## src/rtl/rtc_timebase_counter_pkg.sv

```systemverilog
// Shared constants and mode decoding for the stopwatch time base.
// The control block's three strobes collapse into one of four operating modes.
package rtc_pkg;

  localparam int RTC_CLK_DIV_10MS = 1_000_000;
  localparam int RTC_CNT_W        = 24;
  localparam int RTC_PRESC_W      = 20;

  typedef enum logic [1:0] {
    MODE_CLEAR = 2'd0,
    MODE_RUN   = 2'd1,
    MODE_LAP   = 2'd2,
    MODE_STOP  = 2'd3
  } rtc_mode_e;

  // Init dominates; without enable the block is stopped regardless of latch.
  function automatic rtc_mode_e rtc_decode_mode(input logic init,
                                                input logic enb,
                                                input logic latch);
    if (init) begin
      return MODE_CLEAR;
    end else if (!enb) begin
      return MODE_STOP;
    end else if (latch) begin
      return MODE_RUN;
    end else begin
      return MODE_LAP;
    end
  endfunction

endpackage

```

## src/rtl/rtc_timebase_counter_if.sv

```systemverilog
// Control-in / time-out bundle between the trigger block, the time base and the display formatter.
// master = the side driving the control strobes, slave = the time base itself.
interface rtc_timebase_counter_if
  import rtc_pkg::*;
#(
  parameter int CNT_W = RTC_CNT_W
);

  logic             count_init;
  logic             count_enb;
  logic             latch_count;
  logic             tick;
  logic [CNT_W-1:0] count;
  logic [CNT_W-1:0] latched;
  logic             latch_upd;
  logic             overflow;

  modport master (
    output count_init, count_enb, latch_count,
    input  tick, count, latched, latch_upd, overflow
  );

  modport slave (
    input  count_init, count_enb, latch_count,
    output tick, count, latched, latch_upd, overflow
  );

endinterface

```

## src/rtl/rtc_timebase_counter_prescaler.sv

```systemverilog
// Divides i_sclk by CLK_DIV while enabled; wrap_o flags the edge on which the interval completes.
// Holding while disabled preserves the sub-tick fraction across a pause.
module rtc_prescaler
  import rtc_pkg::*;
#(
  parameter int CLK_DIV = RTC_CLK_DIV_10MS,
  parameter int PRESC_W = RTC_PRESC_W
) (
  input  logic i_sclk,
  input  logic i_reset_n,
  input  logic clear_i,
  input  logic enable_i,
  output logic wrap_o
);

  localparam logic [PRESC_W-1:0] LAST = PRESC_W'(CLK_DIV - 1);

  logic [PRESC_W-1:0] presc_q;
  logic [PRESC_W-1:0] presc_d;

  // Combinational strobe: the parent registers it, so tick and count move together.
  assign wrap_o = enable_i && !clear_i && (presc_q == LAST);

  always_comb begin
    presc_d = presc_q;
    if (clear_i) begin
      presc_d = '0;
    end else if (enable_i) begin
      presc_d = (presc_q == LAST) ? '0 : presc_q + PRESC_W'(1);
    end
  end

  always_ff @(posedge i_sclk or negedge i_reset_n) begin
    if (!i_reset_n) begin
      presc_q <= '0;
    end else begin
      presc_q <= presc_d;
    end
  end

endmodule

```

## src/rtl/rtc_timebase_counter.sv

```systemverilog
// Stopwatch time base: 10 ms tick generation, elapsed-tick counter, lap/display latch
// and sticky overflow. All outputs are registered.
module rtc_timebase_counter
  import rtc_pkg::*;
#(
  parameter int CLK_DIV = RTC_CLK_DIV_10MS,
  parameter int PRESC_W = RTC_PRESC_W,
  parameter int CNT_W   = RTC_CNT_W
) (
  input  logic                  i_sclk,
  input  logic                  i_reset_n,
  rtc_timebase_counter_if.slave bus
);

  rtc_mode_e mode;
  logic      clear;
  logic      run;
  logic      wrap;

  logic             tick_q,      tick_d;
  logic [CNT_W-1:0] count_q,     count_d;
  logic [CNT_W-1:0] latched_q,   latched_d;
  logic             overflow_q,  overflow_d;
  logic             latch_chg_q, latch_chg_d;
  logic             latch_upd_q;

  assign mode  = rtc_decode_mode(bus.count_init, bus.count_enb, bus.latch_count);
  assign clear = (mode == MODE_CLEAR);
  assign run   = (mode == MODE_RUN) || (mode == MODE_LAP);

  rtc_prescaler #(
    .CLK_DIV (CLK_DIV),
    .PRESC_W (PRESC_W)
  ) u_prescaler (
    .i_sclk    (i_sclk),
    .i_reset_n (i_reset_n),
    .clear_i   (clear),
    .enable_i  (run),
    .wrap_o    (wrap)
  );

  always_comb begin
    tick_d     = 1'b0;
    count_d    = count_q;
    latched_d  = latched_q;
    overflow_d = overflow_q;
    if (clear) begin
      count_d    = '0;
      latched_d  = '0;
      overflow_d = 1'b0;
    end else begin
      tick_d = wrap;
      if (wrap) begin
        count_d = count_q + CNT_W'(1);
        if (count_q == '1) begin
          overflow_d = 1'b1;
        end
      end
      // Latch samples the pre-edge count, so the display trails the live count by one cycle.
      if (bus.latch_count) begin
        latched_d = count_q;
      end
    end
    latch_chg_d = (latched_d != latched_q);
  end

  // The update pulse trails the display change by one cycle so the formatter sees a stable value.
  always_ff @(posedge i_sclk or negedge i_reset_n) begin
    if (!i_reset_n) begin
      tick_q      <= 1'b0;
      count_q     <= '0;
      latched_q   <= '0;
      overflow_q  <= 1'b0;
      latch_chg_q <= 1'b0;
      latch_upd_q <= 1'b0;
    end else begin
      tick_q      <= tick_d;
      count_q     <= count_d;
      latched_q   <= latched_d;
      overflow_q  <= overflow_d;
      latch_chg_q <= latch_chg_d;
      latch_upd_q <= latch_chg_q;
    end
  end

  assign bus.tick      = tick_q;
  assign bus.count     = count_q;
  assign bus.latched   = latched_q;
  assign bus.latch_upd = latch_upd_q;
  assign bus.overflow  = overflow_q;

endmodule

```

## src/flat_wrapper.sv

```systemverilog
// flat-port wrapper written by rule: the top's interface ports become plain ports
module rtc_timebase_counter_flat import rtc_pkg::*;
#(
  parameter int CLK_DIV = RTC_CLK_DIV_10MS,
  parameter int PRESC_W = RTC_PRESC_W,
  parameter int CNT_W   = RTC_CNT_W
)
  (i_sclk, i_reset_n, bus_count_init, bus_count_enb, bus_latch_count, bus_tick, bus_count, bus_latched, bus_latch_upd, bus_overflow);
  rtc_timebase_counter_if #(.CNT_W(CNT_W)) bus_i ();
  input  logic i_sclk;
  input  logic i_reset_n;
  input wire logic [$bits(bus_i.count_init)-1:0] bus_count_init;
  input wire logic [$bits(bus_i.count_enb)-1:0] bus_count_enb;
  input wire logic [$bits(bus_i.latch_count)-1:0] bus_latch_count;
  output wire logic [$bits(bus_i.tick)-1:0] bus_tick;
  output wire logic [$bits(bus_i.count)-1:0] bus_count;
  output wire logic [$bits(bus_i.latched)-1:0] bus_latched;
  output wire logic [$bits(bus_i.latch_upd)-1:0] bus_latch_upd;
  output wire logic [$bits(bus_i.overflow)-1:0] bus_overflow;
  assign bus_i.count_init = bus_count_init;
  assign bus_i.count_enb = bus_count_enb;
  assign bus_i.latch_count = bus_latch_count;
  assign bus_tick = bus_i.tick;
  assign bus_count = bus_i.count;
  assign bus_latched = bus_i.latched;
  assign bus_latch_upd = bus_i.latch_upd;
  assign bus_overflow = bus_i.overflow;
  rtc_timebase_counter #(.CLK_DIV(CLK_DIV), .PRESC_W(PRESC_W), .CNT_W(CNT_W)) u_core (.i_sclk(i_sclk), .i_reset_n(i_reset_n), .bus(bus_i));
endmodule
```

## config.mk

```make
export PLATFORM = asap7
export DESIGN_NAME = rtc_timebase_counter_flat
export DESIGN_NICKNAME = d
export VERILOG_FILES = /design/src/rtl/rtc_timebase_counter_pkg.sv /design/src/rtl/rtc_timebase_counter_if.sv /design/src/rtl/rtc_timebase_counter_prescaler.sv /design/src/rtl/rtc_timebase_counter.sv /design/src/flat_wrapper.sv
export SDC_FILE = /design/constraint.sdc
export NUM_CORES = 1
export LEC_CHECK = 0
export BUFFER_PORTS_ARGS = -buffer_cell BUFx4_ASAP7_75t_R
export CAP_MARGIN = 20
export CORE_UTILIZATION = 45
export CORNER = BC
export CTS_CLUSTER_DIAMETER = 50
export DETAILED_ROUTE_END_ITERATION = 8
export HOLD_SLACK_MARGIN = 5.0
export MAX_ROUTING_LAYER = M5
export PLACE_DENSITY = 0.74
export SETUP_SLACK_MARGIN = 30.0
export SLEW_MARGIN = 20
export SYNTH_ARGS = -nofsm -noshare
export SYNTH_HDL_FRONTEND = slang
export SYNTH_HIERARCHICAL = 1
export SYNTH_MINIMUM_KEEP_SIZE = 0
export SYNTH_SLANG_ARGS = --single-unit
```

## constraint.sdc

```tcl
# times in ps, capacitances in fF
create_clock -name i_sclk -period 822 [get_ports i_sclk]
set_input_delay 41.1 -clock i_sclk [delete_from_list [all_inputs] [get_ports i_sclk]]
set_output_delay 41.1 -clock i_sclk [all_outputs]
set_load 2 [all_outputs]
```

==> results of run 1 <==
==> final cells by class <==
| type | count | area [sq um] | share of cell area [%] |
|---|---|---|---|
| Inverter | 63 | 2.77 | 3.89 |
| Timing Repair Buffer | 56 | 5.70 | 8.01 |
| Multi-Input combinational cell | 256 | 27.6 | 38.8 |
| Clock inverter | 2 | 0.175 | 0.246 |
| Tap cell | 84 | 2.45 | 3.44 |
| Sequential cell | 72 | 27.3 | 38.4 |
| Tie cell | 72 | 3.15 | 4.43 |
| Clock buffer | 14 | 2.03 | 2.85 |
==> placed cells by master (no fill, tap or decap), types with 2 or more instances in the layout <==
master	Yosys	layout
AND2x2	19	19
INVx1	62	62
BUFx4	0	64
AND4x1	8	8
INVx4	0	2
AND3x1	19	19
AO21x1	8	8
OA31x2	2	2
OA21x2	8	8
TIEHIx1	2	72
NOR2x1	4	4
OR5x1	13	13
BUFx12	0	4
AND5x1	2	2
NAND2x1	33	33
OR3x1	28	28
OR4x1	12	12
OR2x2	11	11
AO221x1	7	7
XNOR2x2	13	13
AO22x1	16	16
XNOR2x1	2	2
DFFASRHQNx1	72	72
XOR2x2	4	4
OA211x2	23	23
OAI21x1	14	14
AOI21x1	3	3
==> sequential cells by signal, indices dropped and copies added (netlist names) <==
| name | flops |
|---|---|
| u_core/u_prescaler/presc_q | 20 |
| u_core/bus.tick | 1 |
| u_core/latch_chg_q | 1 |
| u_core/bus.latch_upd | 1 |
| u_core/bus.count | 24 |
| u_core/bus.latched | 24 |
| u_core/bus.overflow | 1 |
==> kinds of logic (layout without fill, tap and decap cells) <==
family                 count (synthesis)  in the layout  share of synthesized area (%)
AND/OR/NAND/NOR                      152            152                           23.8
XOR/XNOR                              19             19                           5.17
other                                  2             72                          0.147
flip-flops                            72             72                           45.9
AO/OA/AOI/OAI                         85             85                           17.4
buffers and inverters                 85            135                           7.60
==> layer usage <==
| layer | vias up | wire, microns |
|---|---|---|
| M7 | - | 0 |
| M6 | 0 | 0 |
| M5 | 0 | 38 |
| M4 | 43 | 122 |
| M3 | 334 | 597 |
| M2 | 2453 | 486 |
| M1 | 1597 | - |
==> power by group through the flow <==
stage	clock, uW	combinational (uW)	sequential (uW)
after floorplan	0	21.9	84.0
after global placement	0	30.2	84.4
after detailed placement	0	30.4	84.4
after CTS	115	30.5	82.2
after global routing	119	32.3	82.2
final	114	30.6	82.1
==> worst max path at each step <==
| stage | start | to | slack (ps) | cells after the start |
|---|---|---|---|---|
| after floorplan | bus_count_init | u_core/bus.count[6] | 463 | 15 |
| after global placement | bus_count_init | u_core/bus.count[20] | 437 | 12 |
| after detailed placement | bus_count_init | u_core/bus.count[20] | 432 | 12 |
| after CTS | u_core/u_prescaler/presc_q[16] | u_core/bus.count[20] | 475 | 10 |
| after global routing | u_core/u_prescaler/presc_q[16] | u_core/bus.count[20] | 464 | 10 |
| final | u_core/u_prescaler/presc_q[1] | u_core/bus.count[20] | 474 | 10 |
==> worst max-delay path: cells and delay by family, from the launching register on <==
kind          cells  cell delay [ps]
flops             1               55
buf+inv           1               12
xor+xnor          1               12
simple gates      8              252
==> cell usage after synthesis, drive strengths merged <==
cell	count
INV	63
AO221	7
AO222	1
OA211	23
AND3	19
OA31	2
OA22	1
OA21	8
AND2	20
AO21	8
TIEHI	2
OR3	29
AO22	16
AND4	8
DFFASRHQN	72
OR2	11
NAND2	33
AND5	2
AO32	1
OAI21	14
OR5	13
NOR2	4
OR4	12
XNOR2	15
XOR2	4
BUF	22
NOR3	1
AOI21	3
AOI211	1
==> stage by stage <==
step | instance area (sq um) | power, uW | setup slack, ps | cells
floorplan | 62.6 | 106 | 463 | 485
global placement | 69.0 | 115 | 437 | 603
detailed placement | 69.0 | 115 | 432 | 603
CTS | 71.2 | 228 | 475 | 619
global route | 71.2 | 234 | 464 | 619
finish | 71.2 | 227 | 474 | 619
==> flow_metrics.tcl, run 1 <==
set metrics [dict create \
    cp-end-kind "register" \
    numPortBuffers 55 \
    hold_viol_final 0 \
    status "complete, no violations" \
    grt-busiest-layer "M2" \
    reg2reg_from "u_core/u_prescaler/presc_q[1]" \
    critPathKind "register to register" \
    slew-limit-headroom_pct 43.8 \
    period_minus_slack_ps 348 \
    cts_resized 0 \
    first_iter_violations 122 \
    vias 4427 \
    m3_usage_pct 16.6 \
    hp-class "primary input to asynchronous set/reset pin" \
    root_buffer "BUFx4" \
    synth_area_leaders "DFFASRHQNx1 (46%), NAND2x1 (4.9%), INVx1 (4.6%)" \
    synthCells 415 \
    groute.usage.overall_pct 11.3 \
    final_util_pct 54.8 \
    synth_area_sq_um 59.5 \
    leakagePower_uw 0.0345 \
    fillCellCount 665 \
    cts_made_buffers 9 \
    clockBufferDepth 2 \
    start_kind "register" \
    ys_seq_elements 72 \
    num_rows 42 \
    cts_tree "built" \
    postCtsSetupBuffers 0 \
    grt_pass1_vias 3973 \
    synth_cell_types 34 \
    grt_pass1_wl_microns 2000 \
    max_freq_mhz 2870 \
    yosysTopAreaCellShare_pct 45.9 \
    ir_drop_mv 1.17 \
    reg2reg_depth 10 \
    use_m2_pct 21.2 \
    grt_max_degree 73 \
    drive_gt1_share_pct 29.3 \
    use_m4_pct 1.74 \
    worst_pin_slew_ps 180 \
    path_max_fanout 12 \
    synth.yosys.seq_area_share_pct 45.9 \
    yosysTopAreaCell "DFFASRHQNx1" \
    wire_per_inst_microns 2.01 \
    p_int_uw 158 \
    p_seq_share_pct 36.1 \
    clockPowerShare_pct 50.4 \
    cp_slowest_cell "DFFASRHQNx1" \
    critPathRequiredTime_ps 856 \
    rr_endpoint "u_core/bus.count[20]" \
    cp_cell_sequence "OR2x2 > OR4x1 > OR3x1 > NOR3x1 > INVx1 > OR3x1 > OR3x2 > OR5x1 > XNOR2x1 > AND2x4" \
    numClockSinks 72 \
    vias_per_cell 7.15 \
    path_common_cell "OR3x1" \
    insertion_delay_ps 47 \
    routed_wl_microns 1250 \
    pin_count 56 \
    holdBufCountCts 0 \
    hpwlAfterDp_microns 911 \
    ys.warnings.count 34 \
    detail-route-antenna-nets 0 \
    swShare_pct 30.4 \
    globalRouteOverflowTotal 0 \
    max_stage_delay_ps 55 \
    nets 535 \
    finalSetupTns_ps 0 \
    rsz0062_at_grt "false" \
    setup_viol 0 \
    core-area_sq_um 130 \
    die_area_sq_um 182 \
    maxCapViolCount 0 \
    die_h_microns 13.5 \
    dieWidth_microns 13.5 \
    cts.clk_slew.worst_paths_ps 18 \
    post-route-period-util_pct 42.3 \
    antenna_cells 0 \
    syn_to_final_growth_pct 19.6 \
    gp_congestion 0.607 \
    maxSlewViolCount 0 \
    p_switching_uw 69.1 \
    combinationalPowerShare_pct 13.5 \
    synth.avg_cell_area_sq_um 0.143 \
    skew_ps 3.06 \
    drc_errors 0 \
    p_per_area_nw_per_um2 3190 \
    drt_pre_antenna_iters 4 \
    holdWs_ps 1.65 \
    arrival_ps 382 \
    htree_num_levels 3 \
    reg2reg_slack_ps 474 \
    start_util_pct 45.8 \
]
Note: power is estimated with default switching activity, not from simulation.
==> inputs of run 2 (changes only) <==
--- a/config.mk
+++ b/config.mk
@@ -5,6 +5,7 @@
 export SDC_FILE = /design/constraint.sdc
 export NUM_CORES = 1
 export LEC_CHECK = 0
+export ABC_AREA = 1
 export BUFFER_PORTS_ARGS = -buffer_cell BUFx4_ASAP7_75t_R
 export CAP_MARGIN = 20
 export CORE_UTILIZATION = 45
@@ -13,7 +14,7 @@
 export DETAILED_ROUTE_END_ITERATION = 8
 export HOLD_SLACK_MARGIN = 5.0
 export MAX_ROUTING_LAYER = M5
-export PLACE_DENSITY = 0.74
+export PLACE_DENSITY = 0.76
 export SETUP_SLACK_MARGIN = 30.0
 export SLEW_MARGIN = 20
 export SYNTH_ARGS = -nofsm -noshare
==> constraint.sdc (replaced) <==
# times in ps, capacitances in fF
create_clock -name i_sclk -period 313 [get_ports i_sclk]
set_input_delay 15.65 -clock i_sclk [delete_from_list [all_inputs] [get_ports i_sclk]]
set_output_delay 15.65 -clock i_sclk [all_outputs]
set_load 2 [all_outputs]
==> flow_metrics.tcl, run 2 <==
set metrics [dict create \
    slew-limit-headroom_pct 42.4 \
    synth_area_leaders "DFFASRHQNx1 (36%), NOR2x1 (11%), AOI21x1 (9.1%)" \
    start_kind "register" \
    first_iter_violations 116 \
    syn_to_final_growth_pct 14.3 \
    pre_cts_ws_ps 31.2 \
    wire_per_inst_microns 1.88 \
    cts_made_buffers 9 \
    leakagePower_uw 0.0393 \
    antenna_cells 0 \
    p_per_area_nw_per_um2 6750 \
    synthXorXnorAreaFrac_pct 1.28 \
    ir_drop_mv 1.99 \
    rsz0062_at_grt "false" \
    yosys_most_used_dff "DFFASRHQNx1" \
    detail-route-antenna-nets 0 \
    num_rows 47 \
    p_seq_share_pct 36.8 \
    path_max_fanout 9 \
    worst_pin_slew_ps 184 \
    final_util_pct 52.7 \
    wl_m4_microns 107 \
    drc_errors 0 \
    synth_compound_area_share_pct 24.1 \
    core-area_sq_um 163 \
    globalRouteOverflowTotal 0 \
    drive_gt1_share_pct 24.9 \
    die_h_microns 14.9 \
    wl_m3_microns 710 \
    die_area_sq_um 223 \
    grt_pass1_wl_microns 2360 \
    ys_top_cells_by_count "NOR2x1 (92), INVx1 (76), DFFASRHQNx1 (72)" \
    finalSetupTns_ps 0 \
    critPathRequiredTime_ps 347 \
    synth-simple-area-share_pct 28.8 \
    gp_congestion 0.593 \
    combinationalPowerShare_pct 19.5 \
    reg2reg_depth 10 \
    grt_pass1_vias 4802 \
    ys_async_sr_fraction_pct 100 \
    critPathKind "register to register" \
    p_int_uw 375 \
    clockPowerShare_pct 43.7 \
    setup_viol 0 \
    cp-end-kind "register" \
    yosys.area_share.adder_pct 0 \
    numClockSinks 72 \
    insertion_delay_ps 48 \
    ys_seq_elements 72 \
    cts.clk_slew.worst_paths_ps 17 \
    root_buffer "BUFx4" \
    grt_max_degree 73 \
    ys.warnings.count 34 \
    post-route-period-util_pct 86.6 \
    status "complete, no violations" \
    period_minus_slack_ps 271 \
    setup_ws_ps 41.9 \
    clockBufferDepth 2 \
    final_cell_mix "NOR2x1 (92), INVx1 (76), DFFASRHQNx1 (72), TIEHIx1 (72), BUFx4 (64)" \
    layout_commonest_cell "NOR2x1" \
    synthCells 559 \
    arrival_ps 305 \
    numPortBuffers 55 \
    vias_per_cell 6.73 \
    synth_most_common_cell "NOR2x1" \
    nets 677 \
    synth_cell_types 38 \
    hpwlAfterDp_microns 1080 \
    groute.usage.overall_pct 10.6 \
    maxCapViolCount 0 \
    synth.avg_cell_area_sq_um 0.135 \
    maxSlewViolCount 0 \
    postCtsSetupBuffers 0 \
    m2_length_microns 597 \
    yosysTopAreaCellShare_pct 36.3 \
    cts_tree "built" \
    synth_area_sq_um 75.2 \
    start_util_pct 46.1 \
    synth_comb_area_leader "simple AND/OR/NAND/NOR gates" \
    drt_pre_antenna_iters 4 \
    htree_num_levels 3 \
    vias 5176 \
    skew_ps 3.03 \
    yosysTopAreaCell "DFFASRHQNx1" \
    max_freq_mhz 3690 \
    swShare_pct 35.4 \
    p_switching_uw 205 \
    routed_wl_microns 1440 \
    pin_count 56 \
    hold_viol_final 0 \
    hp-class "primary input to asynchronous set/reset pin" \
    synth.yosys.seq_area_share_pct 36.3 \
    dieWidth_microns 14.9 \
]
## run 2: changes by cell type after synthesis, sizes merged, moves of 16 or more
cell    delta
NOR2      +99
AOI211    +25
OA211     -21
NAND2     +16
AO22      -16
INV       +22
AOI21     +56
OR3       -28
OA21      +26
## run 2: power by group through the flow
stage	Combinational, uW	Sequential (uW)	Clock [uW]
5_1_grt	120	214	265
2_1_floorplan	91.5	219	0
3_3_place_gp	110	219	0
6_report	113	213	254
3_5_place_dp	111	219	0
4_1_cts	112	213	255
## run 2: logic make-up (layout without fill, tap and decap cells)
kind of cell,count (synthesis),in the layout
AND/OR/NAND/NOR,214,214
AO/OA/AOI/OAI,149,149
flip-flops,72,72
XOR/XNOR,6,6
buffers and inverters,116,162
other,2,72
## run 2: final cells by class
type | count | area [sq um]
fillers | 869 | 77.1
multi-input cells | 369 | 40.8
clock inverters | 2 | 0.146
inverters | 85 | 3.88
well taps | 94 | 2.74
tie cells | 72 | 3.15
repair buffers | 63 | 6.43
clock buffers | 12 | 1.56
flip-flops and latches | 72 | 27.3
## run 2: timing repair
item                       in CTS  in global routing
gates resized for setup         1                  0
hold buffers                    3                  1
setup endpoints to repair       2                  0
hold endpoints to repair       76                  1
## run 2: final timing paths
kind	startpoint	to	slack (ps)
max in group asynchronous	i_reset_n	u_core/bus.latched[0]	258
min in group i_sclk	bus_count_init	u_core/u_prescaler/presc_q[7]	7
hold / removal	i_reset_n	u_core/bus.latched[5]	2
setup reg to reg	u_core/u_prescaler/presc_q[0]	u_core/bus.count[17]	42
hold reg to reg	u_core/latch_chg_q	u_core/bus.latch_upd	31
setup / recovery	u_core/u_prescaler/presc_q[0]	u_core/bus.count[17]	42
## run 2: critical path, stage by stage (launching register included)
cell	delay, ps
DFFASRHQNx1	57
NOR2x2	23
NAND2x2	25
NOR3x1	17
AND4x2	28
NAND3x2	25
NOR2x2	21
AND2x4	25
NAND2x2	10
OAI21x1	11
NOR2x2	8
## run 2: per-layer routing
layer,track usage (%),share of wire (%)
M7,-,0
M4,2.07,7.4
M3,16.2,49
M2,19.6,41
M6,-,0
M5,1.88,1.9
## run 2: metrics by stage
stage / hold slack [ps] / cells / power, uW / instance area, sq um
2_1_floorplan: -1.25 / 629 / 310 / 78.3
3_3_place_gp: 31.1 / 751 / 329 / 84.0
3_5_place_dp: 31.1 / 751 / 331 / 84.0
4_1_cts: 5.38 / 768 / 581 / 85.9
5_1_grt: 6.04 / 769 / 598 / 86.0
6_report: 2.30 / 769 / 580 / 86.0
==> inputs of run 3 (changes only) <==
--- a/config.mk
+++ b/config.mk
@@ -5,7 +5,7 @@
 export SDC_FILE = /design/constraint.sdc
 export NUM_CORES = 1
 export LEC_CHECK = 0
-export ABC_AREA = 1
+export ABC_AREA = 0
 export BUFFER_PORTS_ARGS = -buffer_cell BUFx4_ASAP7_75t_R
 export CAP_MARGIN = 20
 export CORE_UTILIZATION = 45
==> flow_metrics.tcl, run 3 (synthesis results as in run 1) <==
set metrics [dict create \
    drive_gt1_share_pct 33.5 \
    gp_congestion 0.594 \
    rsz0062_at_grt "true" \
    finalInstanceArea_sq_um 73.5 \
    period_minus_slack_ps 279 \
    path_max_fanout 8 \
    nets 562 \
    die_h_microns 13.5 \
    cp_slowest_cell "DFFASRHQNx1" \
    final_cell_mix "DFFASRHQNx1 (72), TIEHIx1 (72), BUFx4 (64)" \
    cts_made_buffers 9 \
    maxCapViolCount 0 \
    place_area_sq_um 70.2 \
    arrival_ps 314 \
    critPathKind "register to register" \
    detail-route-antenna-nets 0 \
    drt_pre_antenna_iters 4 \
    cts_tree "built" \
    drc_errors 0 \
    setup_ws_ps 33.7 \
    core-area_sq_um 130 \
    pre_cts_ws_ps 18.0 \
    leakagePower_uw 0.0380 \
    post-route-period-util_pct 89.2 \
    critPathRequiredTime_ps 347 \
    vias_per_cell 7.00 \
    ir_drop_mv 3.25 \
    num_rows 42 \
    grt_pass1_wl_microns 2030 \
    worst_pin_slew_ps 163 \
    hp-class "primary input to asynchronous set/reset pin" \
    reg2reg_slack_ps 34 \
    slew-limit-headroom_pct 49.2 \
    routed_wl_microns 1260 \
    globalRouteOverflowTotal 0 \
    wire_per_inst_microns 1.95 \
    finalSetupTns_ps 0 \
    insertion_delay_ps 47 \
    holdWs_ps 5.41 \
    root_buffer "BUFx4" \
    maxSlewViolCount 0 \
    numClockSinks 72 \
    start_util_pct 45.8 \
    cp-end-kind "register" \
    setup_viol 0 \
    max_freq_mhz 3580 \
    vias 4519 \
    clockBufferDepth 2 \
    htree_num_levels 3 \
    antenna_cells 0 \
    p_per_area_nw_per_um2 7770 \
    start_kind "register" \
    cts.clk_slew.worst_paths_ps 18 \
    grt_pass1_vias 4122 \
    cp_cell_sequence "OR3x1 > OR5x1 > OR3x2 > NOR3x2 > INVx2 > OR3x1 > OR3x2 > OR5x1 > XNOR2x1 > AND2x4" \
    status "complete, no violations" \
    hpwlAfterDp_microns 910 \
    dieWidth_microns 13.5 \
    die_area_sq_um 182 \
    final_util_pct 56.6 \
    groute.usage.overall_pct 11.4 \
    grt_max_degree 73 \
    skew_ps 2.88 \
    hold_viol_final 0 \
    syn_to_final_growth_pct 23.5 \
    pin_count 56 \
    max_stage_delay_ps 45 \
    first_iter_violations 198 \
    numPortBuffers 55 \
]
## run 3: changes by cell type in the layout (fill, tap and decap cells not counted), sizes merged, moves of 14 or more
cell,change
AO22,+16
OA21,-26
OA211,+21
INV,-21
NOR2,-99
NAND2,-16
XNOR2,+14
AOI211,-25
AOI21,-56
OR3,+28
BUF,+21
## run 3: cell type report
| cell class | instances | area, sq um |
|---|---|---|
| fillers | 651 | 56.4 |
| multi-input cells | 256 | 27.8 |
| flip-flops and latches | 72 | 27.3 |
| repair buffers | 83 | 7.99 |
| tie cells | 72 | 3.15 |
| inverters | 63 | 2.80 |
| well taps | 84 | 2.45 |
| clock buffers | 13 | 1.74 |
| clock inverters | 3 | 0.248 |
## run 3: power by group
| group | internal [uW] | switching [uW] |
|---|---|---|
| registers | 210 | 5.32 |
| logic | 35.3 | 48.4 |
| clock network | 145 | 127 |
| total | 390 | 181 |
## run 3: what timing repair did
action	4_1_cts	5_1_grt
pin swaps	5	7
endpoints found under the setup margin	9	9
hold buffers	3	2
gates resized for setup	1	0
endpoints found under the hold margin	76	7
setup buffers	8	2
## run 3: final timing paths
kind | start | end | cells after the start
worst min register to register | u_core/latch_chg_q | u_core/bus.latch_upd | 1
worst min-delay path | i_reset_n | u_core/bus.latched[6] | 3
worst max register to register | u_core/u_prescaler/presc_q[16] | u_core/bus.count[20] | 10
max in group asynchronous | i_reset_n | u_core/u_prescaler/presc_q[14] | 3
worst max-delay path | u_core/u_prescaler/presc_q[16] | u_core/bus.count[20] | 10
min in group i_sclk | bus_count_init | u_core/bus.latched[3] | 4
## run 3: metal layers
metal	vias up	global-route usage, %	wire length (microns)
M1	1649	-	-
M2	2490	20.9	475
M3	337	17.3	612
M4	43	2.10	136
M5	0	2.33	35
M6	0	-	0
M7	-	-	0
## run 3: worst max-delay path: cells and delay by family (launching register included)
family / cells / cell delay, ps
flops: 1 / 45
buf+inv: 1 / 7
simple gates: 8 / 201
xor+xnor: 1 / 12
## run 3: through the flow
step | std cells | total power [uW]
after floorplan | 485 | 280
after global routing | 646 | 587
after global placement | 615 | 302
after CTS | 642 | 571
final | 646 | 571
after detailed placement | 615 | 303
